===== src/rtl/pdua_int_ctrl.sv =====
// Prioritised, maskable, non-nesting interrupt controller for PDUA.
// Rising edges latch as pending; the lowest enabled line is granted a vector.
module pdua_int_ctrl #(
  parameter int               N_IRQ    = 4,
  parameter int               VEC_W    = 8,
  parameter logic [VEC_W-1:0] VEC_BASE = 'hF8
) (
  input  logic             clk,
  input  logic             rst,
  input  logic [N_IRQ-1:0] irq,
  input  logic             ien_we,
  input  logic [N_IRQ-1:0] ien_din,
  input  logic             inta,
  input  logic             eoi,
  output logic             INT,
  output logic [VEC_W-1:0] vector,
  output logic             vec_valid,
  output logic             in_srv,
  output logic [N_IRQ-1:0] pending,
  output logic [N_IRQ-1:0] ien
);

  localparam int IW = (N_IRQ > 1) ? $clog2(N_IRQ) : 1;

  typedef enum logic [1:0] {
    IDLE,
    REQ,
    SRV
  } state_t;

  state_t           state;
  logic [N_IRQ-1:0] irq_q;
  logic [N_IRQ-1:0] evt;
  logic [N_IRQ-1:0] req;
  logic [N_IRQ-1:0] clr;
  logic [IW-1:0]    cur;
  logic [IW-1:0]    sel;
  logic             any_req;
  logic             ack;

  assign evt     = irq & ~irq_q;
  assign req     = pending & ien;
  assign any_req = |req;
  assign ack     = (state == REQ) && inta;

  // Scan downward so the lowest set index is the last one written.
  always_comb begin
    sel = '0;
    for (int i = N_IRQ - 1; i >= 0; i--) begin
      if (req[i]) sel = IW'(i);
    end
  end

  always_comb begin
    clr = '0;
    if (ack) clr[cur] = 1'b1;
  end

  always_ff @(posedge clk) begin
    if (rst) begin
      state     <= IDLE;
      irq_q     <= irq;
      pending   <= '0;
      ien       <= '0;
      cur       <= '0;
      vector    <= '0;
      INT       <= 1'b0;
      vec_valid <= 1'b0;
      in_srv    <= 1'b0;
    end else begin
      irq_q     <= irq;
      // A fresh edge on the acknowledged line outranks its clear.
      pending   <= (pending & ~clr) | evt;
      vec_valid <= 1'b0;
      if (ien_we) ien <= ien_din;
      unique case (state)
        IDLE: begin
          if (any_req) begin
            cur    <= sel;
            vector <= VEC_BASE + VEC_W'(sel);
            INT    <= 1'b1;
            state  <= REQ;
          end
        end
        REQ: begin
          if (inta) begin
            INT       <= 1'b0;
            vec_valid <= 1'b1;
            in_srv    <= 1'b1;
            state     <= SRV;
          end
        end
        SRV: begin
          if (eoi) begin
            in_srv <= 1'b0;
            state  <= IDLE;
          end
        end
        default: state <= IDLE;
      endcase
    end
  end

endmodule

===== config.mk =====
export PLATFORM = ihp-sg13g2
export DESIGN_NAME = pdua_int_ctrl
export DESIGN_NICKNAME = d
export VERILOG_FILES = /design/src/rtl/pdua_int_ctrl.sv
export SDC_FILE = /design/constraint.sdc
export NUM_CORES = 1
export LEC_CHECK = 0
export ABC_AREA = 1
export BUFFER_PORTS_ARGS = -buffer_cell sg13g2_buf_2
export CORE_MARGIN = 35
export CORE_UTILIZATION = 25
export DETAILED_ROUTE_END_ITERATION = 8
export GPL_ROUTABILITY_DRIVEN = 1
export SLEW_MARGIN = 0
export SYNTH_ARGS = -nofsm -noshare
export SYNTH_HDL_FRONTEND = slang
export SYNTH_SLANG_ARGS = --single-unit

===== constraint.sdc =====
create_clock -name clk -period 1.75 [get_ports clk]
set_input_delay 0.0875 -clock clk [delete_from_list [all_inputs] [get_ports clk]]
set_output_delay 0.0875 -clock clk [all_outputs]
set_load 0.02 [all_outputs]

==> results of run 1 <==
-- worst register-to-register path, stage delays in order (launching register included) --
cell and delay [ns]:
dfrbpq_1 0.22, inv_4 0.04, nor2_2 0.12, nand4_1 0.13
nand2_1 0.06, a21oi_1 0.07
-- metrics by stage --
step / power [mW] / cell area, um^2 / hold WS (ns)
floorplan: 0.725 / 1740 / 0.120
global placement: 0.769 / 1970 / 0.187
detailed placement: 0.770 / 1970 / 0.188
CTS: 0.977 / 2110 / 0.0369
global route: 1.01 / 2110 / 0.0280
finish: 0.964 / 2110 / 0.0416
-- cells in the mapped netlist --
cell type	n	area share
nor2b_1	1	0.0057
nand3b_1	1	0.0079
nand2b_1	5	0.028
nand3_1	2	0.011
nand2_1	18	0.082
tiehi	1	0.0045
a21oi_1	13	0.074
buf_1	6	0.027
nand4_1	4	0.027
inv_2	1	0.0045
nor2_1	2	0.0091
nand2_2	3	0.020
inv_1	9	0.031
nor2_2	2	0.014
tielo	1	0.0045
a22oi_1	1	0.0068
o21ai_1	4	0.023
dfrbpq_1	20	0.61
inv_4	1	0.0068
-- what timing repair did --
| action | in CTS | in global routing |
|---|---|---|
| hold buffers | 4 | 0 |
| setup endpoints to repair | 0 | 0 |
| endpoints found under the hold margin | 4 | 0 |
-- sequential cells by signal, indices dropped and copies added, names as in the netlist --
signal	flops
pending	4
in_srv	1
ien	4
vec_valid	1
irq_q	4
state	2
INT	1
vector	2
cur	1
-- layer usage --
metal | up-vias | wire, um
Metal5 | - | 0
Metal4 | 0 | 33
Metal3 | 6 | 1820
Metal2 | 265 | 1550
Metal1 | 404 | -
-- power by group --
group / internal, mW / total [mW] / switching (mW)
clock: 0.105 / 0.198 / 0.0934
combinational: 0.0431 / 0.104 / 0.0608
sequential: 0.649 / 0.661 / 0.0128
total: 0.797 / 0.964 / 0.167
-- layout make-up --
type	instances	area share
Sequential cell	20	0.464
Multi-Input combinational cell	56	0.234
Timing Repair Buffer	35	0.163
Tie cell	21	0.0722
Clock buffer	5	0.0344
Inverter	11	0.0318
-- kinds of logic (layout without fill, tap and decap cells) --
family / after synthesis / after routing / synth area share
compound gates: 18 / 18 / 0.103
buf+inv: 17 / 51 / 0.0692
flops: 20 / 20 / 0.613
other cells: 2 / 21 / 0.00908
simple gates: 38 / 38 / 0.205
-- worst paths after layout --
| kind | from | end | slack, ns | cells after the start |
|---|---|---|---|---|
| setup / recovery | state[0]$_SDFFE_PP0P_ | pending[3]$_SDFF_PP0_ | 1.00 | 5 |
| hold / removal | rst | pending[1]$_SDFF_PP0_ | 0.04 | 2 |
| setup reg to reg | state[0]$_SDFFE_PP0P_ | pending[3]$_SDFF_PP0_ | 1.00 | 5 |
| hold reg to reg | INT$_SDFFE_PP0P_ | INT$_SDFFE_PP0P_ | 0.31 | 2 |
==> results.md, run 1 <==
- Worst setup margin: 1.00 ns
- Post-Route WL: 3400 um
- P per Cell Area: 457 nW/um^2
- Largest net degree at the start of global routing: 9
- Via-per-instance ratio: 4.56
- Inst Count DP: 139
- Synth unique cells: 19
- Unrepaired setup endpoints after global routing: false
- Clock sinks: 20
- Gr ovfl total: 0
- Setup TNS: 0 ns
- Sequential area share after synthesis: 0.613
- Leakage power: 253 nW
- Area growth from synthesis to layout: 32.0%
- Final hold violations: 0
- DRT Pass-1 Iters: 4
- Warnings from Yosys: 1
- Die W: 150 um
- Final net count: 163
- Clock skew: 0.00209 ns
- Pins over their fanout limit: 0
- Slew of the pin with the lowest slew margin: 0.146 ns
- Worst-skew pair later-pin latency: 0.18 ns
- Most Used Layer, Global Route: Metal2
- CP max stage cell: dfrbpq_1
- DRC: 0
- Final setup vio count: 0
- Initial cell density of the core: 0.265
- Slew Limit Fails: 0
- Metal4 usage: 0
- Final period util: 0.428
- Die Y: 150 um
- Clk slew on worst S/H paths: 0.04 ns
- Drt wl/cell: 23.0 um
- Critical path arrival: 0.81 ns
- Core area: 6020 um^2
- CP cell instances: inv_4, nor2_2, nand4_1, nand2_1, a21oi_1
- Total GRT Usage: 0.0219
- Final design utilization: 0.350
- Cts repair resizes: 0
- Commonest cells after routing, fill and taps aside: buf_2, dfrbpq_1, tiehi
- Mean Syn Cell Area: 16.8 um^2
- Crit path largest cell delay: 0.22 ns
- Final min period: 0.748 ns
- I/O Buffers: 30
- Largest delay share family, worst path: simple AND/OR/NAND/NOR gates
- Peak VDD IR: 0.00279 V
- Status: finished, final reports clean
- Layout cell share with drive strength beyond 1: 0.284
- Metal2 GRT Util: 0.0468
- Post-CTS Setup Inserts: 0
- Post-DRT Antenna Nets: 0
- CTS max path bufs: 2
- Number of fill cells: 399
- Vias in the first global route: 706
- Iteration-0 DRC Markers: 5
- Initial antenna violation count: 0
- Inserted Diodes: 0
- Commonest non-fill, non-tap cell in the layout: buf_2
- Global-route wire length before repair: 4940 um
- WP data required: 1.81 ns
- Maximum clock frequency: 1340 MHz
- Die ar.: 22500 um^2
- Buf/Inv on CP: 1
- Post-DP HPWL: 2940 um
- Dpl ws: 1.02 ns
- Synthesis-stage register bit count: 20
- Final cell count without fillers: 148
- Max_slew headroom: 0.942
- H-tree levels: 2
- Critical Path Sink Type: register
- Via count: 675
- Io pins: 32
- Site Rows: 20
- Well tap count: 0
- CP startpoint kind: register
- Worst hold path type: input port to register
- Max cap viols: 0
- GR Layer Usage Metal3: 0.0413
- Cts bufs inserted: 5
- CTS tree: done
- Mapped cell area: 1600 um^2
- Type of the worst setup path: register to register
- Synthesized instance count: 95
- Root Buffer: buf_4
- CP Max Fanout: 7
- RePlAce Congestion: 0.526
- FF/Latch Area: 980 um^2
- Footprint of the multi-input gates: 494 um^2
(Power assumes the default switching activity.)
==> inputs of run 2 (changes only) <==
Clock period 1.75 ns to 0.8 ns, I/O delays scaled along.
==> run 2 against run 1 <==
  * Routed wire length rose by 1.1%
  * Largest cell class unchanged
  * Flip-flop and latch count did not move
  * Fmax rose by 1.9%
  * Utilization rose by 0.27 points
  * Cell count rose by 0.68%
==> results.md, run 2 (same netlist as run 1, synthesis figures left out) <==
- Placed Instance Area: 1970 um^2
- P per Cell Area: 992 nW/um^2
- Clock skew: 0.00164 ns
- Post-CTS Setup Inserts: 0
- Final min period: 0.735 ns
- Die W: 150 um
- Slew Limit Fails: 0
- CTS tree: done
- Commonest non-fill, non-tap cell in the layout: buf_2
- Metal2 GRT Util: 0.0444
- Initial cell density of the core: 0.265
- Well tap count: 0
- Cts repair resizes: 0
- Clock sinks: 20
- Most Used Layer, Global Route: Metal2
- Worst hold path type: input port to register
- Hold Buf Count CTS: 5
- Critical path arrival: 0.80 ns
- Largest delay share family, worst path: simple AND/OR/NAND/NOR gates
- Worst r2r src: state[0]$_SDFFE_PP0P_
- H-tree levels: 2
- Status: finished, final reports clean
- Metal4 usage: 0
- Setup TNS: 0 ns
- Total GRT Usage: 0.0215
- Iteration-0 DRC Markers: 11
- Final design utilization: 0.353
- Io pins: 32
- Core area: 6020 um^2
- Drt wl/cell: 23.1 um
- Site Rows: 20
- Final setup vio count: 0
- Final hold violations: 0
- Post-DRT Antenna Nets: 0
- Type of the worst setup path: register to register
- I/O Buffers: 30
- Worst setup margin: 0.0653 ns
- Die Y: 150 um
- Layout cell share with drive strength beyond 1: 0.282
- Pins over their fanout limit: 0
- Inserted Diodes: 0
- WP data required: 0.86 ns
- Commonest cells after routing, fill and taps aside: buf_2, dfrbpq_1, tiehi
- Regs by FF count: ien x4, irq_q x4, pending x4
- CP Max Fanout: 7
- Final cell count without fillers: 149
- Slew of the pin with the lowest slew margin: 0.143 ns
- Maximum clock frequency: 1360 MHz
- Via count: 692
- Final Power: 2.11 mW
- Post-route cell area: 2130 um^2
- Via-per-instance ratio: 4.64
- DRT Pass-1 Iters: 4
- CP startpoint kind: register
- Hold Startpoint: ien_din[2]
- Cts bufs inserted: 5
- CP cell instances: inv_4, nor2_2, nand4_1, nand2_1, a21oi_1
- Leakage power: 252 nW
- Initial antenna violation count: 0
- Global-route wire length before repair: 4930 um
- Critical Path Sink Type: register
- Worst-skew pair later-pin latency: 0.19 ns
- Post-Route WL: 3440 um
- Vias in the first global route: 744
- Clk slew on worst S/H paths: 0.04 ns
- Final period util: 0.918
- Inst Count DP: 139
- Crit path largest cell delay: 0.22 ns
- RePlAce Congestion: 0.527
- CP Launch Point: state[0]$_SDFFE_PP0P_
- Root Buffer: buf_4
- DRC: 0
- Max cap viols: 0
- CTS max path bufs: 2
- Largest net degree at the start of global routing: 9
- Dpl ws: 0.0710 ns
- Peak VDD IR: 0.00409 V
- Gr ovfl total: 0
- Unrepaired setup endpoints after global routing: false
- Final net count: 164
- Post-DP HPWL: 2970 um
- CP max stage cell: dfrbpq_1
- Worst hold slack: 0.0213 ns
- Buf/Inv on CP: 1
- Max_slew headroom: 0.943
- Area growth from synthesis to layout: 33.0%
- GR Layer Usage Metal3: 0.0416
- Die ar.: 22500 um^2
run 2: cell types whose count changed in the layout (fill, tap and decap cells not counted), sizes merged:
cell / delta
dlygate4sd3: +1
run 2: layout make-up:
class | instances | area, um^2
clock buffers | 5 | 72.6
fillers | 397 | 3900
inverters | 11 | 67.1
multi-input cells | 56 | 494
flip-flops and latches | 20 | 980
tie cells | 21 | 152
repair buffers | 36 | 361
run 2: path summary, 6_finish.rpt:
kind / to / slack (ns) / cells past startpoint
hold reg to reg: INT$_SDFFE_PP0P_ / 0.31 / 2
setup / recovery: pending[3]$_SDFF_PP0_ / 0.07 / 5
setup reg to reg: pending[3]$_SDFF_PP0_ / 0.07 / 5
hold / removal: ien[2]$_SDFFE_PP0P_ / 0.02 / 3
run 2: layer usage:
layer | part of all wire | routed length (um)
Metal5 | 0 | 0
Metal4 | 0.0055 | 19
Metal3 | 0.52 | 1790
Metal2 | 0.47 | 1630
run 2: tightest hold or removal path: stages:
cell	delay (ns)
buf_2	0.06
inv_1	0.03
a21oi_1	0.05
run 2: where the power goes:
| group | internal (mW) | switching [mW] |
|---|---|---|
| combinational | 0.0968 | 0.133 |
| sequential | 1.42 | 0.0285 |
| clock | 0.229 | 0.202 |
| total | 1.75 | 0.364 |
==> inputs of run 3 (changes only) <==
Settings changed: ABC_AREA 1 to default.
==> run 3 against run 2 <==
  * Die area rose by 0.73%
  * Sequential power is essentially flat
  * Clock-buffer cell count stayed put
  * Cell area is 3.1% higher
  * Highest routed layer unchanged
  * Clock power up 3%
  * Routed wire length up 9.6%
  * Worst setup slack worse by 0.041 ns
  * Clock skew rose by 0.0013 ns
  * Critical path depth fell by 1
  * Critical endpoint is now pending[1]$_SDFF_PP0_
==> results.md, run 3 <==
- Status: finished, final reports clean
- Max_slew headroom: 0.935
- Synth unique cells: 22
- Final net count: 166
- Final setup vio count: 0
- P per Cell Area: 961 nW/um^2
- Synthesis-stage register bit count: 20
- RePlAce Congestion: 0.534
- CTS tree: done
- Post-DRT Antenna Nets: 0
- R2R setup slack: 0.02 ns
- Top cells by area, synth: dfrbpq_1, o21ai_1, a21oi_1, nand2_1, nor4_1
- Clk slew on worst S/H paths: 0.04 ns
- Inserted Diodes: 0
- Critical Path Sink Type: register
- Sequential area share after synthesis: 0.605
- Worst hold path type: input port to register
- Final min period: 0.776 ns
- Synthesized instance count: 93
- Sw power: 0.368 mW
- DRT Pass-1 Iters: 4
- Die W: 151 um
- Cts bufs inserted: 5
- Io pins: 32
- Die ar.: 22700 um^2
- CP startpoint kind: register
- Warnings from Yosys: 1
- Via count: 744
- Slew Limit Fails: 0
- Layout cell share with drive strength beyond 1: 0.265
- Initial cell density of the core: 0.267
- Mapped cell area: 1620 um^2
- Die Y: 151 um
- Gr ovfl total: 0
- Clock sinks: 20
- CP Max Fanout: 5
- Seq pwr share: 0.684
- Post-route cell area: 2190 um^2
- Commonest cells after routing, fill and taps aside: buf_2, tiehi, dfrbpq_1
- Worst-skew pair later-pin latency: 0.19 ns
- Peak VDD IR: 0.00477 V
- Crit path largest cell delay: 0.21 ns
- Vias in the first global route: 758
- Clock share of power: 0.212
- Clock skew: 0.00290 ns
- Mean Syn Cell Area: 17.4 um^2
- Setup TNS: 0 ns
- WL Metal2: 1870 um
- H-tree levels: 2
- Post-synth top area cell: dfrbpq_1
- CP max stage cell: dfrbpq_2
- Metal4 WL post-DR: 36 um
- Final hold violations: 0
- Max cap viols: 0
- Switching part of the total: 0.175
- Leakage power: 249 nW
- WP data required: 0.87 ns
- Combinational Power Share: 0.104
- Regs by FF count: ien x4, irq_q x4, pending x4
- Critical path arrival: 0.85 ns
- CP cell instances: nand3b_1, buf_4, nor4_1, nor2_1
- Synth Flop Type: dfrbpq_1
- Synth top area share: 0.605
- Commonest non-fill, non-tap cell in the layout: buf_2
- Post-Route WL: 3770 um
- DRC: 0
- I/O Buffers: 30
- Well tap count: 0
- Iteration-0 DRC Markers: 10
- Site Rows: 20
- Initial antenna violation count: 0
- Drt wl/cell: 25.0 um
- Final design utilization: 0.362
- Type of the worst setup path: register to register
- Final period util: 0.970
- Maximum clock frequency: 1290 MHz
- Global-route wire length before repair: 5160 um
- Total GRT Usage: 0.0223
- Number of fill cells: 408
- Pins over their fanout limit: 0
- Via-per-instance ratio: 4.93
- Area growth from synthesis to layout: 35.3%
- Core area: 6060 um^2
- Post-DP HPWL: 3070 um
- CTS max path bufs: 2
- Top-count cell post-synth: dfrbpq_1
- Commonest cells in the netlist: dfrbpq_1, o21ai_1, a21oi_1, nand2_1, inv_1
- Slew of the pin with the lowest slew margin: 0.163 ns
- Metal3 routed WL: 1860 um
- P_int: 1.74 mW
- Placed Instance Area: 2000 um^2
- Root Buffer: buf_4
- Largest net degree at the start of global routing: 9
run 3: power by group through the flow:
| stage | logic [mW] | clock network [mW] | registers (mW) |
|---|---|---|---|
| floorplan | 0.0992 | 0 | 1.47 |
| global placement | 0.198 | 0 | 1.45 |
| detailed placement | 0.201 | 0 | 1.45 |
| CTS | 0.216 | 0.461 | 1.44 |
| global route | 0.240 | 0.500 | 1.44 |
| finish | 0.218 | 0.447 | 1.44 |
run 3: cell families (layout without fill, tap and decap cells):
logic type | after synthesis | after routing | share of synthesized area
AND/OR/NAND/NOR | 33 | 33 | 0.180
AO/OA/AOI/OAI | 23 | 23 | 0.141
flip-flops | 20 | 20 | 0.605
buffers and inverters | 15 | 54 | 0.0650
other | 2 | 21 | 0.00896
run 3: critical path, delay by kind of cell (launching register included):
| family | cells | cell delay [ns] |
|---|---|---|
| buffers and inverters | 1 | 0.11 |
| AND/OR/NAND/NOR | 3 | 0.35 |
| flip-flops | 1 | 0.21 |
run 3: final timing paths:
| kind | start | endpoint | cells past startpoint |
|---|---|---|---|
| setup / recovery | state[0]$_SDFFE_PP0P_ | pending[1]$_SDFF_PP0_ | 4 |
| hold / removal | ien_din[2] | ien[2]$_SDFFE_PP0P_ | 3 |
| setup reg to reg | state[0]$_SDFFE_PP0P_ | pending[1]$_SDFF_PP0_ | 4 |
| hold reg to reg | INT$_SDFFE_PP0P_ | INT$_SDFFE_PP0P_ | 2 |
run 3: layer usage:
layer / part of all wire / GRT usage / vias up
Metal1: - / - / 419
Metal2: 0.50 / 0.0456 / 317
Metal3: 0.49 / 0.0437 / 8
Metal4: 0.0096 / 0 / 0
Metal5: 0 / 0 / -
run 3: through the flow:
step           setup slack [ns]  instances  total power, mW  hold WS (ns)
2_1_floorplan            0.0885        112             1.57        0.0722
3_3_place_gp             0.0366        139             1.65         0.138
3_5_place_dp            0.00925        139             1.65         0.139
4_1_cts                  0.0287        150             2.12        0.0185
5_1_grt                 -0.0162        151             2.18        0.0186
6_report                 0.0239        151             2.11        0.0251
run 3: what timing repair did:
item                       in CTS  in global routing
resized for setup               0                  4
pin swaps                       1                  2
setup buffers                   2                  1
hold endpoints to repair        4                  0
hold buffers                    4                  0
setup endpoints to repair       1                  6
run 3: cell type report:
class | count | area [um^2] | share of cell area
flip-flops and latches | 20 | 983 | 0.449
multi-input cells | 56 | 543 | 0.248
repair buffers | 42 | 403 | 0.184
tie cells | 21 | 152 | 0.0695
clock buffers | 5 | 72.6 | 0.0331
inverters | 7 | 38.1 | 0.0174
